==> src/rtl/module_sum_entry_if.sv <==
// Keypad/display bundle for module_sum_entry.
// Handshakes carried here:
//   key side    : key_valid_in is a one-cycle pulse; the key is consumed only if
//                 key_ready_out is high in that same cycle, otherwise it is lost
//                 (the keypad never holds or retries a key).
//   display side: result_valid_out is a one-cycle pulse qualifying result_out; it is
//                 only issued while disp_busy_in is low, and disp_busy_in then rises
//                 and falls while the display consumes the value.
interface module_sum_entry_if #(
   parameter int RESULT_WIDTH = 14
);
   logic                    key_valid_in;
   logic [3:0]              key_code_in;
   logic                    disp_busy_in;
   logic [RESULT_WIDTH-1:0] result_out;
   logic                    result_valid_out;
   logic                    key_ready_out;
   logic [2:0]              state_out;

   // Keypad + display side
   modport master (
      output key_valid_in, key_code_in, disp_busy_in,
      input  result_out, result_valid_out, key_ready_out, state_out
   );

   // Entry/adder side
   modport slave (
      input  key_valid_in, key_code_in, disp_busy_in,
      output result_out, result_valid_out, key_ready_out, state_out
   );
endinterface

==> src/rtl/module_sum_entry.sv <==
// Two-operand decimal keypad entry and adder feeding the seven-segment display
// controller. Operands are built digit by digit, added, and the sum is handed to
// the display with a valid pulse followed by a busy rise/fall handshake.
// Optional feature macro: SUM_OPERAND_ECHO_EN -- echoes each operand to the display
// while it is being typed (deferred through a single pending slot while busy).
module module_sum_entry #(
   parameter int DIGITS_PER_OPERAND = 3,
   parameter int RESULT_WIDTH       = 14,
   parameter int BUSY_TIMEOUT       = 2048
) (
   input logic               clk,
   input logic               rst,
   module_sum_entry_if.slave bus
);

   localparam logic [2:0] S_A       = 3'd0;
   localparam logic [2:0] S_B       = 3'd1;
   localparam logic [2:0] S_SUM     = 3'd2;
   localparam logic [2:0] S_SEND    = 3'd3;
   localparam logic [2:0] S_WAIT_HI = 3'd4;
   localparam logic [2:0] S_WAIT_LO = 3'd5;
   localparam logic [2:0] S_DONE    = 3'd6;

   localparam logic [3:0] KEY_ENTER = 4'hA;
   localparam logic [3:0] KEY_CLEAR = 4'hC;

   localparam int CNT_W = $clog2(DIGITS_PER_OPERAND + 1);
   localparam int TO_W  = $clog2(BUSY_TIMEOUT + 1);

   logic [2:0]              state_q, state_d;
   logic [RESULT_WIDTH-1:0] op_a_q, op_a_d;
   logic [RESULT_WIDTH-1:0] op_b_q, op_b_d;
   logic [RESULT_WIDTH-1:0] sum_q, sum_d;
   logic [CNT_W-1:0]        digit_cnt_q, digit_cnt_d;
   logic [TO_W-1:0]         to_cnt_q, to_cnt_d;
   logic [RESULT_WIDTH-1:0] result_q, result_d;
   logic                    result_valid_q, result_valid_d;

   logic                    key_ready;
   logic                    key_take;
   logic                    is_digit;
   logic                    digit_room;
   logic                    timeout_hit;
   logic [RESULT_WIDTH-1:0] digit_ext;
   logic [RESULT_WIDTH-1:0] cur_op;
   logic [RESULT_WIDTH-1:0] acc_op;

`ifdef SUM_OPERAND_ECHO_EN
   logic                    echo_pend_q, echo_pend_d;
   logic [RESULT_WIDTH-1:0] echo_val_q, echo_val_d;
   logic                    echo_req;
`endif

   // Key decode, operand accumulation and the entry/handshake state machine
   always_comb begin
      state_d        = state_q;
      op_a_d         = op_a_q;
      op_b_d         = op_b_q;
      sum_d          = sum_q;
      digit_cnt_d    = digit_cnt_q;
      to_cnt_d       = to_cnt_q;
      result_d       = result_q;
      result_valid_d = 1'b0;

      key_ready   = (state_q == S_A) || (state_q == S_B) || (state_q == S_DONE);
      key_take    = bus.key_valid_in && key_ready;
      is_digit    = (bus.key_code_in <= 4'd9);
      digit_room  = (digit_cnt_q < CNT_W'(DIGITS_PER_OPERAND));
      timeout_hit = (to_cnt_q == TO_W'(BUSY_TIMEOUT - 1));
      digit_ext   = RESULT_WIDTH'(bus.key_code_in);
      cur_op      = (state_q == S_B) ? op_b_q : op_a_q;
      // op*10 + digit without a multiplier
      acc_op      = (cur_op << 3) + (cur_op << 1) + digit_ext;

      case (state_q)
         S_A, S_B: begin
            if (key_take) begin
               if (is_digit) begin
                  if (digit_room) begin
                     if (state_q == S_A) op_a_d = acc_op;
                     else                op_b_d = acc_op;
                     digit_cnt_d = digit_cnt_q + CNT_W'(1);
                  end
               end else if (bus.key_code_in == KEY_ENTER) begin
                  if (state_q == S_A) begin
                     state_d     = S_B;
                     digit_cnt_d = '0;
                  end else begin
                     state_d = S_SUM;
                  end
               end else if (bus.key_code_in == KEY_CLEAR) begin
                  op_a_d      = '0;
                  op_b_d      = '0;
                  digit_cnt_d = '0;
                  state_d     = S_A;
               end
            end
         end
         S_SUM: begin
            sum_d   = op_a_q + op_b_q;
            state_d = S_SEND;
         end
         S_SEND: begin
            // never start a transfer on top of a busy display
            if (!bus.disp_busy_in) begin
               result_d       = sum_q;
               result_valid_d = 1'b1;
               to_cnt_d       = '0;
               state_d        = S_WAIT_HI;
            end
         end
         S_WAIT_HI: begin
            if (bus.disp_busy_in) begin
               to_cnt_d = '0;
               state_d  = S_WAIT_LO;
            end else if (timeout_hit) begin
               state_d = S_DONE;
            end else begin
               to_cnt_d = to_cnt_q + TO_W'(1);
            end
         end
         S_WAIT_LO: begin
            if (!bus.disp_busy_in || timeout_hit) begin
               state_d = S_DONE;
            end else begin
               to_cnt_d = to_cnt_q + TO_W'(1);
            end
         end
         S_DONE: begin
            if (key_take) begin
               if (is_digit) begin
                  // first digit of a fresh calculation
                  op_a_d      = digit_ext;
                  op_b_d      = '0;
                  digit_cnt_d = CNT_W'(1);
                  state_d     = S_A;
               end else if (bus.key_code_in == KEY_CLEAR) begin
                  op_a_d      = '0;
                  op_b_d      = '0;
                  digit_cnt_d = '0;
                  state_d     = S_A;
               end
            end
         end
         default: state_d = S_A;
      endcase

`ifdef SUM_OPERAND_ECHO_EN
      // An echo is due on every accepted digit and on every entry into S_B; only
      // the newest operand value is kept while the display is busy.
      echo_req = key_take && (
                    (((state_q == S_A) || (state_q == S_B)) && is_digit && digit_room) ||
                    ((state_q == S_A) && (bus.key_code_in == KEY_ENTER)) ||
                    ((state_q == S_DONE) && is_digit));
      echo_pend_d = echo_pend_q;
      echo_val_d  = echo_val_q;
      if (echo_req) begin
         echo_pend_d = 1'b1;
         echo_val_d  = (state_d == S_B) ? op_b_d : op_a_d;
      end
      if (state_q == S_SEND) begin
         // the sum supersedes any operand still waiting to be shown
         echo_pend_d = 1'b0;
      end else if (echo_pend_d && !bus.disp_busy_in) begin
         result_d       = echo_val_d;
         result_valid_d = 1'b1;
         echo_pend_d    = 1'b0;
      end
`endif
   end

   // State and datapath registers
   always_ff @(posedge clk) begin
      if (rst) begin
         state_q        <= S_A;
         op_a_q         <= '0;
         op_b_q         <= '0;
         sum_q          <= '0;
         digit_cnt_q    <= '0;
         to_cnt_q       <= '0;
         result_q       <= '0;
         result_valid_q <= 1'b0;
      end else begin
         state_q        <= state_d;
         op_a_q         <= op_a_d;
         op_b_q         <= op_b_d;
         sum_q          <= sum_d;
         digit_cnt_q    <= digit_cnt_d;
         to_cnt_q       <= to_cnt_d;
         result_q       <= result_d;
         result_valid_q <= result_valid_d;
      end
   end

`ifdef SUM_OPERAND_ECHO_EN
   // Pending operand echo
   always_ff @(posedge clk) begin
      if (rst) begin
         echo_pend_q <= 1'b0;
         echo_val_q  <= '0;
      end else begin
         echo_pend_q <= echo_pend_d;
         echo_val_q  <= echo_val_d;
      end
   end
`endif

   assign bus.result_out       = result_q;
   assign bus.result_valid_out = result_valid_q;
   assign bus.key_ready_out    = key_ready;
   assign bus.state_out        = state_q;

endmodule

==> src/flat_wrapper.sv <==
// flat-port wrapper written by rule: the top's interface ports become plain ports
module module_sum_entry_flat 
#(
   parameter int DIGITS_PER_OPERAND = 3,
   parameter int RESULT_WIDTH       = 14,
   parameter int BUSY_TIMEOUT       = 2048
)
  (clk, rst, bus_key_valid_in, bus_key_code_in, bus_disp_busy_in, bus_result_out, bus_result_valid_out, bus_key_ready_out, bus_state_out);
  module_sum_entry_if #(.RESULT_WIDTH(RESULT_WIDTH)) bus_i ();
  input logic clk;
  input logic rst;
  input wire logic [$bits(bus_i.key_valid_in)-1:0] bus_key_valid_in;
  input wire logic [$bits(bus_i.key_code_in)-1:0] bus_key_code_in;
  input wire logic [$bits(bus_i.disp_busy_in)-1:0] bus_disp_busy_in;
  output wire logic [$bits(bus_i.result_out)-1:0] bus_result_out;
  output wire logic [$bits(bus_i.result_valid_out)-1:0] bus_result_valid_out;
  output wire logic [$bits(bus_i.key_ready_out)-1:0] bus_key_ready_out;
  output wire logic [$bits(bus_i.state_out)-1:0] bus_state_out;
  assign bus_i.key_valid_in = bus_key_valid_in;
  assign bus_i.key_code_in = bus_key_code_in;
  assign bus_i.disp_busy_in = bus_disp_busy_in;
  assign bus_result_out = bus_i.result_out;
  assign bus_result_valid_out = bus_i.result_valid_out;
  assign bus_key_ready_out = bus_i.key_ready_out;
  assign bus_state_out = bus_i.state_out;
  module_sum_entry #(.DIGITS_PER_OPERAND(DIGITS_PER_OPERAND), .RESULT_WIDTH(RESULT_WIDTH), .BUSY_TIMEOUT(BUSY_TIMEOUT)) u_core (.clk(clk), .rst(rst), .bus(bus_i));
endmodule
==> config.mk <==
export PLATFORM = ihp-sg13g2
export DESIGN_NAME = module_sum_entry_flat
export DESIGN_NICKNAME = d
export VERILOG_FILES = /design/src/rtl/module_sum_entry_if.sv /design/src/rtl/module_sum_entry.sv /design/src/flat_wrapper.sv
export SDC_FILE = /design/constraint.sdc
export NUM_CORES = 1
export LEC_CHECK = 0
export BUFFER_PORTS_ARGS = -buffer_cell sg13g2_buf_2
export CAP_MARGIN = 15
export CELL_PAD_IN_SITES_DETAIL_PLACEMENT = 2
export CELL_PAD_IN_SITES_GLOBAL_PLACEMENT = 2
export CORE_ASPECT_RATIO = 1.4
export CORE_MARGIN = 17
export CORE_UTILIZATION = 35
export DETAILED_ROUTE_END_ITERATION = 7
export PLACE_DENSITY_LB_ADDON = 0.1
export SLEW_MARGIN = 20
export SYNTH_ARGS = -nofsm -noshare
export SYNTH_HDL_FRONTEND = slang
export SYNTH_SLANG_ARGS = --single-unit
export TNS_END_PERCENT = 30
==> constraint.sdc <==
create_clock -name clk -period 3.4 [get_ports clk]
set_input_delay 0.34 -clock clk [delete_from_list [all_inputs] [get_ports clk]]
set_output_delay 0.34 -clock clk [all_outputs]
set_load 0.05 [all_outputs]
* After elaboration in Yosys (flattened, before gate mapping)
Cells that the tools add are included.
** Cells by class
- Bitwise operators :: 2
- Reductions and logical operators :: 16
- Equal/unequal tests :: 22
- $add $sub $neg :: 5
- Order comparisons :: 2
- Muxes and demuxes :: 46
** Operators by type and width (number)
- $mux W14 :: 16
- $pmux W14 S2 :: 2
- $mux W12 :: 4
- $pmux W12 S3 :: 1
- $mux W3 :: 10
- $add A14 B14 Y14 :: 2
- $mux W2 :: 9
- $pmux W3 S6 :: 1
- $reduce_and A6 Y1 :: 3
- $add A14 B4 Y14 :: 1
- $mux W13 :: 1
- $add A12 B1 Y12 const B :: 1
- $eq A12 B11 Y1 const B :: 1
- $ne A3 B3 Y1 const B :: 4
- $eq A3 B3 Y1 const B :: 3
- $eq A4 B4 Y1 const B :: 2
- $eq A3 B2 Y1 const B :: 2
- $ne A2 B1 Y1 const B :: 3
- $ne A2 B2 Y1 const B :: 3
- $ne A3 B2 Y1 const B :: 2
- $reduce_and A5 Y1 :: 1
- $le A4 B4 Y1 const B :: 1
- $ne A4 B2 Y1 const B :: 1
- $pmux W2 S2 :: 1
- 14 further kinds :: 18
** Word-level totals
- Bits of input ports :: 8
- Logic and storage cells :: 101
- Bits in registers :: 74
- Output and inout port bits :: 19

* Logic depth before layout (Yosys ltp)
Gate-level depths: netlist (run 1).
- Word-level depth :: 9
- Mapped depth :: 17
- Gate-level depth less buffers :: 11

* Worst setup path after synthesis (run 1)
Ideal clock, no wire load.
- Path type :: register to register
- From :: register u_core.state_q[1], in the netlist u_core.bus.state_out[1]
- To :: register u_core.op_a_q[11]
- Required time :: 3.284 ns
- Period minus slack after synthesis :: 2.179 ns
- Arrival time :: 2.063 ns
- Library setup time :: 0.116 ns
- Slack :: 1.221 ns
- Path buffers :: 5
- Cell stages (with the launch flop) :: 17
- Path through :: dfrbpq_1 > buf_8 > or2_1 > buf_4 > nor2_1 > buf_2 > mux2_1 > buf_1 > nor2_1 > a22oi_1 > a221oi_1 > buf_4 > o21ai_1 > a21oi_1 > mux2_2 > a221oi_1 > or3_1
** Between the ends
- Cells in the longest elaborated chain, start to end :: 9
- Elaborated cells between the ends (all ways) :: 22
- Classes of those cells :: 2 x add/sub; 7 x eq/ne; 6 x mux; 7 x reduce/logical
** RTL lines
- start: declaration :: RTL line module_sum_entry.sv:30 : logic [2:0] state_q, state_d;
- start signal: assignment :: RTL line module_sum_entry.sv:184 : state_q <= state_d;
- $eq A3 B1 Y1 :: RTL line module_sum_entry.sv:65, module_sum_entry.sv:71, module_sum_entry.sv:75
- $mux W13 :: RTL line module_sum_entry.sv:71 : cur_op = (state_q == S_B) ? op_b_q : op_a_q;
- $add A14 B14 Y14 :: RTL line module_sum_entry.sv:73 : acc_op = (cur_op << 3) + (cur_op << 1) + digit_ext;
- $add A14 B4 Y14 :: RTL line module_sum_entry.sv:73
- $mux W14 :: RTL line module_sum_entry.sv:80 : if (state_q == S_A) op_a_d = acc_op;
- $mux W14 :: RTL line module_sum_entry.sv:79 : if (digit_room) begin
- $mux W14 :: RTL line module_sum_entry.sv:78 : if (is_digit) begin
- $mux W14 :: RTL line module_sum_entry.sv:77 : if (key_take) begin
- $pmux W14 S2 :: RTL line module_sum_entry.sv:75 : case (state_q)
- end signal: assignment :: RTL line module_sum_entry.sv:185 : op_a_q <= op_a_d;
- end: declaration :: RTL line module_sum_entry.sv:31 : logic [RESULT_WIDTH-1:0] op_a_q, op_a_d;
Several ways; a longest one is shown, not always the timed one. The select of a mux whose other input is x is not followed.
A chain may end at the register's enable or synchronous reset.

* Final worst setup path (run 1)
Ends and elaborated chain as after synthesis.

==> results.sh, run 1 <==
export IMPL_outcome="finished, violations left"
export IMPL_violations="fanout limit"
export IMPL_rsz0062_at_grt="false"
export IMPL_yosysTopAreaCellShare=0.324
export IMPL_io_buffers=26
export IMPL_finalNetCount=962
export IMPL_dieArea_sq_um=45500
export IMPL_grt_max_degree=17
export IMPL_finalHoldViolations=0
export IMPL_wl_metal3_um=10500
export IMPL_p_leak_nw=1200
export IMPL_critical_path_class="flop to flop"
export IMPL_core_area_sq_um=31300
export IMPL_whs_ns=0.255
export IMPL_post_place_ws_ns=0.558
export IMPL_cap_viol_max_count=0
export IMPL_postCtsSetupRepairBufs=0
export IMPL_crit_arrival_ns=3.04
export IMPL_root_buffer="buf_8"
export IMPL_crit_path_end_kind="flop"
export IMPL_clk_insertion_delay_late_ns=0.30
export IMPL_netlist_area_sq_um=11200
export IMPL_initial_core_util=0.357
export IMPL_setup_tns_ns=0
export IMPL_antenna_cells=0
export IMPL_ys_ff_latch=74
export IMPL_hp_class="primary input to flop"
export IMPL_grtUsagemetal2=0.228
export IMPL_grt_busiest_layer="Metal2"
export IMPL_cp_required_ns=3.58
export IMPL_max_stage_delay_ns=0.51
export IMPL_synth_top_cells_by_area="dfrbpq_1 (32%), a21oi_1 (8.0%), nand2_1 (7.5%)"
export IMPL_grt_pass1_wl_um=43800
export IMPL_crit_fanout=8
export IMPL_grt_total_usage=0.0819
export IMPL_path_clk_slew_ns=0.03
export IMPL_vias_per_cell=6.35
export IMPL_min_period_ns=2.86
export IMPL_ios=27
export IMPL_die_x_um=185
export IMPL_dp_hpwl_um=22000
export IMPL_wl_um=27300
export IMPL_ys_warn_count=1
export IMPL_wire_per_inst_um=28.5
export IMPL_fin_skew_ns=0.00580
export IMPL_synth_yosys_seq_area_share=0.324
export IMPL_via_count=6084
export IMPL_overflow=0
export IMPL_fin_util=0.395
export IMPL_metal2_length_um=16200
export IMPL_gp_congestion=0.440
export IMPL_cts_sinks=74
export IMPL_die_y_um=246
export IMPL_crit_chain="nor2_2 > buf_1 > buf_1 > nand3_1 > a21o_1 > a21oi_1 > o21ai_1 > a221oi_1 > o21ai_1 > a21oi_1 > mux2_2 > a221oi_1 > or3_1"
export IMPL_drtPass1Iterations=4
export IMPL_wl_metal4_um=540
export IMPL_fanout_violations=1
export IMPL_holdBufCountCts=0
export IMPL_metal4_usage=0
export IMPL_cts_resized=0
export IMPL_finalCritPeriodShare=0.840
export IMPL_ys_flop_type="dfrbpq_1"
export IMPL_drc=0
export IMPL_dr_first_iter_drc_count=336
export IMPL_rows=55
export IMPL_tightest_slew_ns=0.636
export IMPL_final_common_cell="nand2_1"
export IMPL_fmax_mhz=350
export IMPL_synth_cell_types=39
export IMPL_antenna_found_initial=0
export IMPL_area_delta_synth_final_pct=10.4
export IMPL_setup_viol_count_final=0
export IMPL_cts_max_path_buffers=2
export IMPL_startpoint_type="flop"
export IMPL_tap_cells=0
export IMPL_syn_inst=855
export IMPL_drv_slew=0
export IMPL_final_layout_size_suffix_gt1_frac=0.0585
export IMPL_timing_final_ws_setup_ns=0.544
export IMPL_ant_nets=0
export IMPL_vdd_ir_drop_max_mv=5.84
export IMPL_synth_avg_cell_area_sq_um=13.1
export IMPL_final_cell_mix="nand2_1 (116), a21oi_1 (99), o21ai_1 (81)"
export IMPL_synth_area_leader_cell="dfrbpq_1"
export IMPL_cpMaxStageDelayCell="a221oi_1"
export IMPL_powerDensity_nw_per_um2=197
export IMPL_cts_tree="built"
export IMPL_slew_limit_headroom=0.746
export IMPL_grt_use_metal3=0.111
export IMPL_grt_pass1_vias=6492
export IMPL_htreeDepth=4
export IMPL_cts_buffers_inserted=17
[power breakdown]
part	switching (mW)	internal (mW)
combinational	0.145	0.0695
sequential	0.0122	1.20
clock	0.309	0.709
total	0.465	1.97
[critical path: cells and delay by family (launching register included)]
kind,cells,cell delay (ns)
flip-flops,1,0.24
buffers and inverters,2,0.42
AND/OR/NAND/NOR,3,0.41
AO/OA/AOI/OAI,7,1.46
multiplexers,1,0.22
[Yosys cell counts (all sizes together), types with 17 or more instances]
library cell,count
xnor2,44
nor3,24
dfrbpq,74
inv,32
o21ai,81
nor2,77
a22oi,24
nand4,17
nand3,28
nand2,118
mux2,20
a21oi,102
buf,87
[stage by stage]
step                cells  area (sq um)  total power [mW]
global route          958         12400              2.52
floorplan             928         11700              1.38
finish                958         12400              2.44
detailed placement    935         11600              1.43
CTS                   958         12400              2.46
global placement      935         11600              1.42
[logic make-up (layout without fill, tap and decap cells)]
logic type / after synthesis / in the layout / synth area share
buf+inv: 119 / 149 / 0.0935
xor+xnor: 55 / 55 / 0.0713
other cells: 1 / 74 / 0.000648
flops: 74 / 74 / 0.324
mux: 20 / 20 / 0.0327
compound gates: 234 / 234 / 0.206
simple gates: 352 / 352 / 0.272
[sequential cells by signal, summed over array words and instances (netlist names)]
signal,cells
u_core.bus.result_out,14
u_core.op_a_q,14
u_core.to_cnt_q,12
u_core.sum_q,14
u_core.bus.state_out,3
u_core.op_b_q,14
u_core.digit_cnt_q,2
u_core.bus.result_valid_out,1
[area by class of cell]
type / count / area [sq um]
Sequential cell: 74 / 3630
Clock inverter: 6 / 32.7
Multi-Input combinational cell: 661 / 6520
Clock buffer: 17 / 749
Fill cell: 2235 / 19000
Inverter: 32 / 176
Timing Repair Buffer: 94 / 729
Tie cell: 74 / 537
[per-layer routing]
metal / part of all wire / vias to the layer above
Metal2: 0.60 / 2865
Metal3: 0.38 / 92
Metal5: 0 / -
Metal4: 0.020 / 0
Metal1: - / 3127
[worst paths after layout]
check,endpoint,slack (ns),start,cells past startpoint
worst max-delay path,u_core.op_a_q[11],0.54,u_core.bus.state_out[1],13
worst min-delay path,u_core.op_a_q[0],0.26,bus_key_code_in[0],3
worst max register to register,u_core.op_a_q[11],0.54,u_core.bus.state_out[1],13
worst min register to register,u_core.bus.result_out[3],0.29,u_core.sum_q[3],2
Power figures use the tool's default switching activity.
==> inputs of run 2 (changes only) <==
Clock period 3.4 ns to 2.5 ns, I/O delays scaled along.
==> run 2 against run 1 <==
Compared with the run above: the flow still finishes with violations (fanout limit); largest cell class unchanged; register-to-register slack lost 0.46 ns; largest power group unchanged; core utilization grew 0.80 points; die area unchanged; global-route usage grew 0.13 points.
==> results.sh, run 2 (same netlist as run 1, synthesis figures left out) <==
export IMPL_cpMaxStageDelayCell="nor2_2"
export IMPL_r2r_slack_ns=0.08
export IMPL_ios=27
export IMPL_vdd_ir_drop_max_mv=2.82
export IMPL_final_cell_mix="nand2_1 (114), a21oi_1 (99), buf_1 (82)"
export IMPL_crit_path_end_kind="flop"
export IMPL_holdPathEnd="u_core.op_a_q[0]"
export IMPL_crit_arrival_ns=2.60
export IMPL_grt_total_usage=0.0832
export IMPL_min_period_ns=2.42
export IMPL_rsz0062_at_grt="true"
export IMPL_cts_max_path_buffers=2
export IMPL_cts_buffers_inserted=17
export IMPL_dieArea_sq_um=45500
export IMPL_slew_limit_headroom=0.846
export IMPL_cts_tree="built"
export IMPL_whs_ns=0.162
export IMPL_die_y_um=246
export IMPL_drv_slew=0
export IMPL_p_leak_nw=1190
export IMPL_core_area_sq_um=31300
export IMPL_path_clk_slew_ns=0.03
export IMPL_r2r_start="u_core.bus.state_out[2]"
export IMPL_holdBufCountCts=0
export IMPL_die_x_um=185
export IMPL_area_delta_synth_final_pct=12.7
export IMPL_cap_viol_max_count=0
export IMPL_antenna_cells=0
export IMPL_final_layout_size_suffix_gt1_frac=0.0751
export IMPL_metal2_length_um=17300
export IMPL_rr_worst_depth=13
export IMPL_fanout_violations=1
export IMPL_fin_util=0.403
export IMPL_timing_final_ws_setup_ns=0.0822
export IMPL_crit_fanout=8
export IMPL_dp_hpwl_um=22700
export IMPL_wl_metal4_um=559
export IMPL_drc=0
export IMPL_min_from="bus_key_code_in[0]"
export IMPL_tap_cells=0
export IMPL_overflow=0
export IMPL_rows=55
export IMPL_grt_max_degree=17
export IMPL_drtPass1Iterations=5
export IMPL_gp_congestion=0.441
export IMPL_powerDensity_nw_per_um2=264
export IMPL_hp_class="primary input to flop"
export IMPL_finalNetCount=989
export IMPL_wire_per_inst_um=28.9
export IMPL_cp_required_ns=2.68
export IMPL_r2r_end="u_core.op_a_q[11]"
export IMPL_tightest_slew_ns=0.387
export IMPL_via_count=6244
export IMPL_grt_pass1_wl_um=44500
export IMPL_vias_per_cell=6.34
export IMPL_post_place_ws_ns=0.0465
export IMPL_startpoint_type="flop"
export IMPL_max_stage_delay_ns=0.23
export IMPL_dr_first_iter_drc_count=389
export IMPL_final_common_cell="nand2_1"
export IMPL_htreeDepth=4
export IMPL_setup_viol_count_final=0
export IMPL_power_mw=3.33
export IMPL_cts_sinks=74
export IMPL_io_buffers=26
export IMPL_critical_path_class="flop to flop"
export IMPL_fin_skew_ns=0.00631
export IMPL_finalCritPeriodShare=0.967
export IMPL_root_buffer="buf_8"
export IMPL_crit_chain="nor2_2 > nand2_2 > buf_1 > mux2_1 > a21oi_1 > buf_1 > o21ai_1 > a22oi_1 > nor3_2 > o21ai_1 > mux2_2 > a221oi_1 > or3_1"
export IMPL_initial_core_util=0.357
export IMPL_violations="fanout limit"
export IMPL_finalHoldViolations=0
export IMPL_clk_insertion_delay_late_ns=0.30
export IMPL_antenna_found_initial=0
export IMPL_fmax_mhz=414
export IMPL_wl_metal3_um=10600
export IMPL_wl_um=28400
export IMPL_hold_path_depth=3
export IMPL_grt_pass1_vias=6507
export IMPL_ant_nets=0
export IMPL_outcome="finished, violations left"
[run 2: cell types whose count changed in the layout (fill, tap and decap cells not counted), sizes merged]
cell	before	now
buf	111	138
[run 2: where the power goes]
part,switching [mW],internal (mW)
combinational,0.199,0.0993
sequential,0.0215,1.63
clock,0.424,0.964
total,0.645,2.69
[run 2: cell type report]
class	instances	area, sq um
flip-flops and latches	74	3630
tie cells	74	537
repair buffers	121	960
clock buffers	17	749
clock inverters	6	32.7
inverters	32	176
fillers	2222	18700
multi-input cells	661	6540
[run 2: what timing repair did]
action / CTS / global route
gates resized for setup: 0 / 8
setup buffers: 0 / 14
hold endpoints to repair: 0 / 0
setup endpoints to repair: 0 / 13
[run 2: critical path: cells and delay by family (launching register included)]
family	cells	cell delay (ns)
compound gates	5	0.80
buf+inv	2	0.26
flops	1	0.19
mux	2	0.38
simple gates	4	0.69
[run 2: stage by stage]
step	TNS, ns	std cells	area [sq um]
2_1_floorplan	0	928	11700
3_3_place_gp	0	948	11700
4_1_cts	0	971	12500
6_report	0	985	12600
5_1_grt	-0.132	985	12600
3_5_place_dp	0	948	11700
[run 2: worst max-delay path by stage]
stage | startpoint | end | slack, ns | cells past startpoint
after floorplan | u_core.bus.state_out[1] | u_core.op_a_q[11] | 0.32 | 16
after global placement | bus_key_code_in[3] | u_core.op_b_q[13] | 0.15 | 14
after detailed placement | u_core.op_a_q[2] | u_core.op_b_q[13] | 0.05 | 13
after CTS | u_core.op_a_q[2] | u_core.op_b_q[13] | 0.05 | 13
after global routing | u_core.bus.state_out[2] | u_core.op_b_q[13] | -0.05 | 14
final | u_core.bus.state_out[2] | u_core.op_a_q[11] | 0.08 | 13
[run 2: routing by layer]
| metal | up-vias | track usage | share of wire |
|---|---|---|---|
| Metal1 | 3188 | - | - |
| Metal3 | 88 | 0.110 | 0.37 |
| Metal5 | - | 0 | 0 |
| Metal2 | 2968 | 0.235 | 0.61 |
| Metal4 | 0 | 0 | 0.020 |
==> inputs of run 3 (changes only) <==
Settings changed: CELL_PAD_IN_SITES_DETAIL_PLACEMENT 2 to not set, CELL_PAD_IN_SITES_GLOBAL_PLACEMENT 2 to not set, PLACE_DENSITY_LB_ADDON 0.1 to not set.
==> run 3 against run 2 <==
Compared with the run above: the flow still finishes with violations (fanout limit); flip-flop and latch count unchanged; maximum frequency is 1.8% higher; critical path depth stayed put; combinational power shrank 6%; largest cell class unchanged; total power fell by 1.6%; highest routed layer is now Metal5; first-iteration DRC count grew 12%; final cell count is 1.2% lower; core utilization fell by 0.38 points; critical path type unchanged; clock power is essentially flat; clock skew hardly changed.
==> results.sh, run 3 (same netlist as run 1, synthesis figures left out) <==
export IMPL_grt_pass1_vias=5703
export IMPL_drtPass1Iterations=5
export IMPL_final_layout_size_suffix_gt1_frac=0.0678
export IMPL_via_count=6095
export IMPL_finalCritPeriodShare=0.950
export IMPL_cts_sinks=74
export IMPL_fanout_violations=1
export IMPL_wl_um=22000
export IMPL_whs_ns=0.146
export IMPL_root_buffer="buf_8"
export IMPL_violations="fanout limit"
export IMPL_dp_hpwl_um=17700
export IMPL_gp_congestion=0.500
export IMPL_core_area_sq_um=31300
export IMPL_cpMaxStageDelayCell="dfrbpq_1"
export IMPL_finalHoldViolations=0
export IMPL_final_common_cell="nand2_1"
export IMPL_cts_buffers_inserted=17
export IMPL_crit_arrival_ns=2.55
export IMPL_area_delta_synth_final_pct=11.6
export IMPL_hold_path_depth=2
export IMPL_vias_per_cell=6.26
export IMPL_r2r_start="u_core.bus.state_out[1]"
export IMPL_min_from="rst"
export IMPL_rsz0062_at_grt="true"
export IMPL_max_stage_delay_ns=0.24
export IMPL_overflow=0
export IMPL_power_mw=3.28
export IMPL_outcome="finished, violations left"
export IMPL_path_clk_slew_ns=0.03
export IMPL_final_cell_mix="nand2_1 (116), a21oi_1 (99), o21ai_1 (81)"
export IMPL_startpoint_type="flop"
export IMPL_cap_viol_max_count=0
export IMPL_initial_core_util=0.357
export IMPL_hp_class="primary input to flop"
export IMPL_dr_first_iter_drc_count=434
export IMPL_grt_max_degree=17
export IMPL_crit_path_end_kind="flop"
export IMPL_drc=0
export IMPL_r2r_slack_ns=0.12
export IMPL_fmax_mhz=421
export IMPL_powerDensity_nw_per_um2=263
export IMPL_drv_slew=0
export IMPL_finalNetCount=977
export IMPL_critical_path_class="flop to flop"
export IMPL_min_period_ns=2.38
export IMPL_tap_cells=0
export IMPL_fin_util=0.399
export IMPL_die_y_um=246
export IMPL_setup_tns_ns=0
export IMPL_tightest_slew_ns=0.373
export IMPL_clk_insertion_delay_late_ns=0.30
export IMPL_crit_fanout=8
export IMPL_io_buffers=26
export IMPL_grt_pass1_wl_um=35700
export IMPL_htreeDepth=4
export IMPL_r2r_end="u_core.op_a_q[11]"
export IMPL_grt_total_usage=0.0660
export IMPL_rr_worst_depth=13
export IMPL_rows=55
export IMPL_p_leak_nw=1220
export IMPL_antenna_cells=0
export IMPL_ant_nets=0
export IMPL_cts_tree="built"
export IMPL_die_x_um=185
export IMPL_crit_chain="or2_2 > buf_1 > o21ai_1 > nand2_1 > nor2_1 > a22oi_1 > a221oi_1 > buf_2 > o21ai_1 > a21oi_1 > mux2_2 > a221oi_1 > or3_1"
export IMPL_ios=27
export IMPL_dieArea_sq_um=45500
export IMPL_vdd_ir_drop_max_mv=5.44
export IMPL_cp_num_buf_inv=2
export IMPL_fin_skew_ns=0.00662
export IMPL_cp_top_family="compound AO/OA/AOI/OAI gates"
export IMPL_setup_viol_count_final=0
export IMPL_cts_max_path_buffers=2
export IMPL_cp_required_ns=2.68
export IMPL_antenna_found_initial=0
export IMPL_fillers=2045
export IMPL_slew_limit_headroom=0.851
export IMPL_holdPathEnd="u_core.sum_q[10]"
export IMPL_wire_per_inst_um=22.6
[run 3: area by class of cell]
cell class | instances | area (sq um) | share of cell area
Timing Repair Buffer | 109 | 853 | 0.0682
Multi-Input combinational cell | 661 | 6530 | 0.522
Clock inverter | 6 | 32.7 | 0.00261
Clock buffer | 17 | 749 | 0.0599
Inverter | 32 | 176 | 0.0141
Sequential cell | 74 | 3630 | 0.290
Tie cell | 74 | 537 | 0.0430
[run 3: timing repair]
| action | 4_1_cts | 5_1_grt |
|---|---|---|
| setup buffers | 0 | 1 |
| hold buffers | 0 | 0 |
| hold endpoints to repair | 0 | 0 |
| setup endpoints to repair | 0 | 6 |
| gates resized for setup | 0 | 4 |
[run 3: worst max path at each step]
| stage | start | to | slack, ns | depth (start not counted) |
|---|---|---|---|---|
| finish | u_core.bus.state_out[1] | u_core.op_a_q[11] | 0.12 | 13 |
| global route | u_core.bus.state_out[1] | u_core.op_a_q[11] | -0.01 | 13 |
| CTS | u_core.bus.state_out[1] | u_core.op_a_q[11] | 0.11 | 13 |
| detailed placement | bus_key_code_in[3] | u_core.op_a_q[11] | 0.12 | 14 |
| global placement | bus_key_code_in[3] | u_core.op_a_q[11] | 0.12 | 14 |
| floorplan | u_core.bus.state_out[1] | u_core.op_a_q[11] | 0.32 | 16 |
[run 3: layer usage]
layer,part of all wire,wire length [um],GRT usage
Metal5,0.0018,40,0
Metal3,0.37,8180,0.0858
Metal4,0.078,1710,0.00486
Metal2,0.55,12100,0.183
[run 3: report_power, final]
part           total (mW)  switching, mW  internal, mW
sequential           1.64         0.0173          1.63
combinational       0.281          0.183        0.0977
clock                1.36          0.394         0.963
total                3.28          0.594          2.69
[run 3: stage by stage]
stage          cell area, sq um  std cells  worst slack, ns
2_1_floorplan             11700        928            0.321
3_3_place_gp              11700        949            0.122
3_5_place_dp              11700        949            0.116
4_1_cts                   12500        972            0.114
5_1_grt                   12500        973          -0.0111
6_report                  12500        973            0.125
